### src/rtl/picture_scanner_if.sv
// Pixel stream from the picture scanner to its consumer.
// Valid/ready handshake carrying {R,G,B} plus frame position tags.
interface picture_scanner_if;
  logic        pix_valid;
  logic        pix_ready;
  logic [23:0] pix_data;
  logic        pix_sof;
  logic        pix_eol;
  logic        pix_eof;

  modport master (output pix_valid, pix_data, pix_sof, pix_eol, pix_eof,
                  input  pix_ready);
  modport slave  (input  pix_valid, pix_data, pix_sof, pix_eol, pix_eof,
                  output pix_ready);
endinterface

### src/rtl/picture_scanner.sv
// Scans an IMG_W x IMG_H picture out of a synchronous-read memory in raster order.
// Reads are throttled so that reads in flight plus buffered pixels never exceed two.
module picture_scanner #(
  parameter int BASE_ADRS = 1792,
  parameter int IMG_W     = 16,
  parameter int IMG_H     = 16
) (
  input  logic              clk,
  input  logic              resetn,
  input  logic              start,
  input  logic              continuous,
  output logic [10:0]       picture_radrs,
  input  logic [23:0]       picture_data,
  picture_scanner_if.master pix,
  output logic              busy,
  output logic              frame_done
);
  localparam int DATA_W = 24;
  localparam int ADRS_W = 11;
  localparam int NPIX   = IMG_W * IMG_H;
  localparam int CNT_W  = (NPIX > 1) ? $clog2(NPIX) : 1;
  localparam int COL_W  = (IMG_W > 1) ? $clog2(IMG_W) : 1;
  localparam logic [ADRS_W-1:0] BASE_A   = ADRS_W'(BASE_ADRS);
  localparam logic [CNT_W-1:0]  LAST_CNT = CNT_W'(NPIX - 1);
  localparam logic [COL_W-1:0]  LAST_COL = COL_W'(IMG_W - 1);

  typedef enum logic [1:0] {IDLE, FETCH, DRAIN} state_t;
  typedef struct packed {
    logic sof;
    logic eol;
    logic eof;
  } tag_t;

  state_t            state_q;
  logic [CNT_W-1:0]  cnt_q;
  logic [COL_W-1:0]  col_q;
  logic [ADRS_W-1:0] radrs_q;
  logic              inflight_q;
  tag_t              inflight_tag_q;
  logic [1:0]        count_q;
  logic [1:0]        count_d;
  logic              wr_ptr_q;
  logic              rd_ptr_q;
  logic              busy_q;
  logic              done_q;
  logic [DATA_W-1:0] fifo_data_q [2];
  tag_t              fifo_tag_q  [2];

  logic              pop;
  logic              issue;
  logic [2:0]        occ;
  logic [ADRS_W-1:0] issue_adrs;
  tag_t              issue_tag;
  tag_t              head_tag;

  // Occupancy counts the slot freed by this cycle's pop, which keeps one pixel per clk flowing.
  always_comb begin
    pop           = (count_q != 2'd0) && pix.pix_ready;
    occ           = 3'(count_q) + 3'(inflight_q) - 3'(pop);
    issue         = (state_q == FETCH) && (occ < 3'd2);
    issue_adrs    = BASE_A + ADRS_W'(cnt_q);
    issue_tag.sof = (cnt_q == '0);
    issue_tag.eol = (col_q == LAST_COL);
    issue_tag.eof = (cnt_q == LAST_CNT);
    count_d       = count_q + 2'(inflight_q) - 2'(pop);
    head_tag      = fifo_tag_q[rd_ptr_q];
  end

  assign picture_radrs = issue ? issue_adrs : radrs_q;
  assign pix.pix_valid = (count_q != 2'd0);
  assign pix.pix_data  = pix.pix_valid ? fifo_data_q[rd_ptr_q] : '0;
  assign pix.pix_sof   = pix.pix_valid & head_tag.sof;
  assign pix.pix_eol   = pix.pix_valid & head_tag.eol;
  assign pix.pix_eof   = pix.pix_valid & head_tag.eof;
  assign busy          = busy_q;
  assign frame_done    = done_q;

  always_ff @(posedge clk) begin
    if (!resetn) begin
      state_q        <= IDLE;
      cnt_q          <= '0;
      col_q          <= '0;
      radrs_q        <= BASE_A;
      inflight_q     <= 1'b0;
      inflight_tag_q <= '0;
      count_q        <= 2'd0;
      wr_ptr_q       <= 1'b0;
      rd_ptr_q       <= 1'b0;
      busy_q         <= 1'b0;
      done_q         <= 1'b0;
    end else begin
      done_q     <= 1'b0;
      inflight_q <= issue;
      count_q    <= count_d;
      if (issue) begin
        inflight_tag_q <= issue_tag;
        radrs_q        <= issue_adrs;
      end
      if (inflight_q) wr_ptr_q <= ~wr_ptr_q;
      if (pop)        rd_ptr_q <= ~rd_ptr_q;

      unique case (state_q)
        IDLE: begin
          if (start || continuous) begin
            state_q <= FETCH;
            cnt_q   <= '0;
            col_q   <= '0;
            busy_q  <= 1'b1;
          end
        end
        FETCH: begin
          if (issue) begin
            if (cnt_q == LAST_CNT) begin
              state_q <= DRAIN;
            end else begin
              cnt_q <= cnt_q + CNT_W'(1);
              col_q <= (col_q == LAST_COL) ? '0 : col_q + COL_W'(1);
            end
          end
        end
        DRAIN: begin
          // The eof pixel is the last one issued, so its acceptance empties the pipeline.
          if (pop && head_tag.eof) begin
            state_q <= IDLE;
            busy_q  <= 1'b0;
            done_q  <= 1'b1;
          end
        end
        default: state_q <= IDLE;
      endcase
    end
  end

  // Buffered pixel storage holds no control state and needs no reset.
  always_ff @(posedge clk) begin
    if (inflight_q) begin
      fifo_data_q[wr_ptr_q] <= picture_data;
      fifo_tag_q[wr_ptr_q]  <= inflight_tag_q;
    end
  end
endmodule

### src/flat_wrapper.sv
// flat-port wrapper written by rule: the top's interface ports become plain ports
module picture_scanner_flat 
#(
  parameter int BASE_ADRS = 1792,
  parameter int IMG_W     = 16,
  parameter int IMG_H     = 16
)
  (clk, resetn, start, continuous, picture_radrs, picture_data, busy, frame_done, pix_pix_valid, pix_pix_data, pix_pix_sof, pix_pix_eol, pix_pix_eof, pix_pix_ready);
  picture_scanner_if pix_i ();
  input  logic clk;
  input  logic resetn;
  input  logic start;
  input  logic continuous;
  output logic [10:0] picture_radrs;
  input  logic [23:0] picture_data;
  output logic busy;
  output logic frame_done;
  output wire logic [$bits(pix_i.pix_valid)-1:0] pix_pix_valid;
  output wire logic [$bits(pix_i.pix_data)-1:0] pix_pix_data;
  output wire logic [$bits(pix_i.pix_sof)-1:0] pix_pix_sof;
  output wire logic [$bits(pix_i.pix_eol)-1:0] pix_pix_eol;
  output wire logic [$bits(pix_i.pix_eof)-1:0] pix_pix_eof;
  input wire logic [$bits(pix_i.pix_ready)-1:0] pix_pix_ready;
  assign pix_pix_valid = pix_i.pix_valid;
  assign pix_pix_data = pix_i.pix_data;
  assign pix_pix_sof = pix_i.pix_sof;
  assign pix_pix_eol = pix_i.pix_eol;
  assign pix_pix_eof = pix_i.pix_eof;
  assign pix_i.pix_ready = pix_pix_ready;
  picture_scanner #(.BASE_ADRS(BASE_ADRS), .IMG_W(IMG_W), .IMG_H(IMG_H)) u_core (.clk(clk), .resetn(resetn), .start(start), .continuous(continuous), .picture_radrs(picture_radrs), .picture_data(picture_data), .pix(pix_i), .busy(busy), .frame_done(frame_done));
endmodule
### config.mk
export PLATFORM = asap7
export DESIGN_NAME = picture_scanner_flat
export DESIGN_NICKNAME = d
export VERILOG_FILES = /design/src/rtl/picture_scanner_if.sv /design/src/rtl/picture_scanner.sv /design/src/flat_wrapper.sv
export SDC_FILE = /design/constraint.sdc
export NUM_CORES = 1
export LEC_CHECK = 0
export ABC_CLOCK_PERIOD_IN_PS = 232
export BUFFER_PORTS_ARGS = -buffer_cell BUFx2_ASAP7_75t_R
export CAP_MARGIN = 25
export CORE_AREA = 1.2 1.2 11.7 11.9
export CORNER = BC
export DETAILED_ROUTE_END_ITERATION = 6
export DIE_AREA = 0 0 12.9 13.1
export PLACE_DENSITY_LB_ADDON = 0.12
export SLEW_MARGIN = 25
export SYNTH_ARGS = -nofsm -noshare
export SYNTH_HDL_FRONTEND = slang
export SYNTH_SLANG_ARGS = --single-unit
export TNS_END_PERCENT = 1
### constraint.sdc
# times in ps, capacitances in fF
create_clock -name clk -period 232 [get_ports clk]
set_input_delay 46.4 -clock clk [delete_from_list [all_inputs] [get_ports clk]]
set_output_delay 46.4 -clock clk [all_outputs]
set_load 0.5 [all_outputs]
==> impl_metrics.py <==
metrics = {
    "outcome": {
        "outcome": "complete, but fails checks",
        "violations": "negative setup slack",
    },
    "setup_path": {
        "startpoint_type": "register",
        "setup.worst_path.end_class": "output port",
        "slowest_stage": "DFFHQNx2",
        "crit_arrival_ps": 202,
        "crit_chain": "OA21x2, AO21x2, NAND2x2, BUFx6f, AOI21x1, BUFx3",
        "critPathMaxFanout": 6,
        "reg2regPathDepth": 7,
        "cp_slowest_stage_delay_ps": 49,
        "critical_path_required_ps": 186,
        "crit_type": "reg2out",
    },
    "floorplan": {
        "core_area_um2": 109.7,
        "io_pins": 70,
        "die_area_um2": 169.0,
        "die_h_um": 13.10,
        "start_util_pct": 54.13,
        "fp.dieW_um": 12.90,
        "rows": 39,
    },
    "route": {
        "dr.pass1.iters": 3,
        "drt-initial-drc-count": 101,
        "drt-total-wl_um": 1087,
        "num_vias": 4168,
        "ant_nets": 0,
        "drc": 0,
        "routed_via_density": 6.723,
        "post_drt_wl_per_cell_um": 1.753,
    },
    "synthesis": {
        "syn_area_um2": 59.40,
        "syn-num-nets": 491,
        "synth_area_leaders": "DFFHQNx1, AO21x1, AND2x2",
        "seq_area_frac_synth_pct": 44.18,
        "yosys_warnings": 1,
        "synth.avg_cell_area_um2": 0.1286,
        "ys_ff_latch": 90,
        "synth_top_area_share_pct": 44.18,
        "synthesis.instances": 462,
        "yosys.area.top_type": "DFFHQNx1",
        "yosysUniqueCellTypes": 29,
    },
    "layout": {
        "num_antenna_cells": 0,
        "areaGrowthSynthToFinish_pct": 16.42,
        "fin_nets": 566,
        "seqCellArea_um2": 26.26,
        "layout-drive-gt1-share_pct": 41.14,
        "multi_input_area_um2": 28.40,
        "fillCellCount": 554,
    },
    "clock_tree": {
        "htree_levels": 3,
        "insertion_delay_ps": 49,
        "path_clk_slew_ps": 32,
        "cts_hold_buf": 0,
        "clockBufferDepth": 2,
        "cts_tree": "built",
        "clockRootBuffer": "BUFx2",
        "cts.sinks": 90,
        "numCtsBuffers": 9,
    },
    "sta": {
        "fin_crit_sh_pct": 107.0,
        "fin_crit_ps": 248.3,
        "worstMarginPinSlew_ps": 70.12,
        "setup_violations": 37,
        "worst_slack_ps": -16.33,
        "max_slew_margin_pct": 78.09,
        "rsz0062_at_grt": "true",
        "fmax_mhz": 4027,
        "maxSlewViolCount": 0,
        "hold_viol_final": 0,
        "skew_ps": 4.687,
    },
    "place": {
        "numPortBuffers": 69,
        "gp_congestion": 0.5212,
        "dp_slack_ps": 17.99,
        "dp_hpwl_um": 760,
    },
    "power": {
        "p_sw_w": 0.0005527,
        "p_per_area_nw_per_um2": 28980,
        "peakVddDrop_uv": 11940,
        "clock_power_share_pct": 21.9,
        "p_total_w": 0.002004,
        "combPwrFrac_pct": 28.3,
        "leakage_nw": 46.28,
        "pwr-share-seq_pct": 49.7,
        "swShare_pct": 27.59,
        "p_int_w": 0.001451,
    },
    "grt": {
        "grt_remaining_overflow": 0,
        "grt_pass1_wl_um": 1796,
        "grtUsageTotal_pct": 8.040,
        "grt_pass1_vias": 3983,
        "grt_max_degree": 37,
    },
    "worst_hold_path": {
        "min_path_type": "in2reg",
        "holdPathStages": 2,
    },
    "flow_run": {
        "maxCapViolations": 0,
    },
}
-- path summary, 6_finish.rpt --
path / start / endpoint / slack, ps
max reg2reg: u_core.count_q[0] / u_core.cnt_q[5] / 29
max: u_core.count_q[0] / picture_radrs[5] / -16
min reg2reg: u_core.radrs_q[10] / u_core.radrs_q[10] / 37
min: picture_data[9] / u_core.fifo_data_q[0][9] / 9
-- state kept, by name, summed over array words and instances (netlist names), named ones only --
| name | count |
|---|---|
| u_core.busy | 1 |
| u_core.cnt_q | 8 |
| u_core.col_q | 4 |
| u_core.count_q | 2 |
| u_core.fifo_data_q | 48 |
| u_core.fifo_tag_q | 6 |
| u_core.frame_done | 1 |
| u_core.inflight_q | 1 |
| u_core.inflight_tag_q | 3 |
| u_core.radrs_q | 11 |
| u_core.rd_ptr_q | 1 |
| u_core.state_q | 2 |
| u_core.wr_ptr_q | 1 |
-- placed cells by master, fill, tap and decap left out, types with 2 or more instances in the layout --
master / n
AOI21x1: 20
AND4x2: 3
AND4x1: 4
AO21x1: 57
AO21x2: 2
OR5x1: 3
OR3x1: 5
BUFx3: 29
NOR2x1: 29
AO32x1: 2
DFFHQNx1: 89
AND2x2: 42
OA211x2: 32
BUFx12: 2
BUFx6f: 7
AND5x1: 2
INVx1: 48
BUFx24: 2
OR2x4: 2
OA21x2: 25
OR4x1: 2
BUFx2: 69
NAND2x1: 40
AND3x1: 16
-- synthesized netlist by cell type --
library cell	n
AND4x1	4
OR3x1	5
AOI211x1	1
OR2x2	1
AO21x1	57
OA211x2	32
AOI21x1	20
BUFx3	3
DFFHQNx1	90
AND4x2	3
AND5x1	2
NAND2x2	1
OAI22x1	1
NAND2x1	40
INVx1	48
AND2x2	43
AO21x2	2
AND3x1	16
BUFx6f	3
XNOR2x2	1
OR2x6	1
NOR2x1	29
OR2x4	2
OA21x2	25
BUFx12f	1
BUFx2	24
OR4x1	2
OR5x1	3
AO32x1	2
-- worst max-delay path, delay by kind of cell (launching register included) --
kind | cells | cell delay [ps]
DFF | 1 | 49
buffers and inverters | 2 | 31
and+or+nand+nor | 1 | 16
AOI/OAI and AO/OA | 3 | 54
-- power groups by stage --
stage          clock, W  combinational (W)  sequential, W
2_1_floorplan         0           0.000477        0.00101
3_3_place_gp          0           0.000539        0.00102
3_5_place_dp          0           0.000546        0.00102
4_1_cts        0.000442           0.000570       0.000998
5_1_grt        0.000459           0.000600        0.00101
6_report       0.000439           0.000567       0.000997
-- cells by family (layout without fill, tap and decap cells) --
logic type	Yosys count	count (layout)	share of synthesized area (%)
compound gates	140	140	24.18
xor+xnor	1	1	0.2700
buf+inv	79	159	8.100
flops	90	90	44.18
simple gates	152	152	23.27
-- cell type report --
class	count	share of cell area [%]
Tap cell	78	3.289
Timing Repair Buffer	95	11.43
Clock inverter	1	0.1054
Inverter	48	3.036
Clock buffer	15	3.099
Multi-Input combinational cell	293	41.07
Sequential cell	90	37.97
-- timing repair --
item                       CTS  global route
pin swaps                    2             1
setup buffers                7             1
gates resized for setup     21             3
setup endpoints to repair   38            38
-- per-layer routing --
metal	part of all wire, %	vias up	global-route usage, %	wire length [um]
M1	-	1692	-	-
M7	0	-	0	0
M6	0	0	0	0
M2	38	2259	16.80	418
M3	51	164	17.16	549
M5	4.8	0	3.235	52
M4	6.2	53	1.958	67
-- metrics by stage --
| step | cell area (um2) | instances | util (%) | TNS (ps) | hold slack [ps] |
|---|---|---|---|---|---|
| 2_1_floorplan | 59.40 | 462 | - | 0 | 34.53 |
| 3_5_place_dp | 65.68 | 596 | 59.85 | 0 | 35.74 |
| 6_report | 69.15 | 620 | 63.01 | -259.0 | 9.149 |
| 4_1_cts | 69.04 | 619 | 62.91 | -271.9 | 7.811 |
| 3_3_place_gp | 65.68 | 596 | 59.85 | 0 | 35.37 |
| 5_1_grt | 69.15 | 620 | 63.01 | -536.3 | 5.378 |
Power figures use the tool's default switching activity.
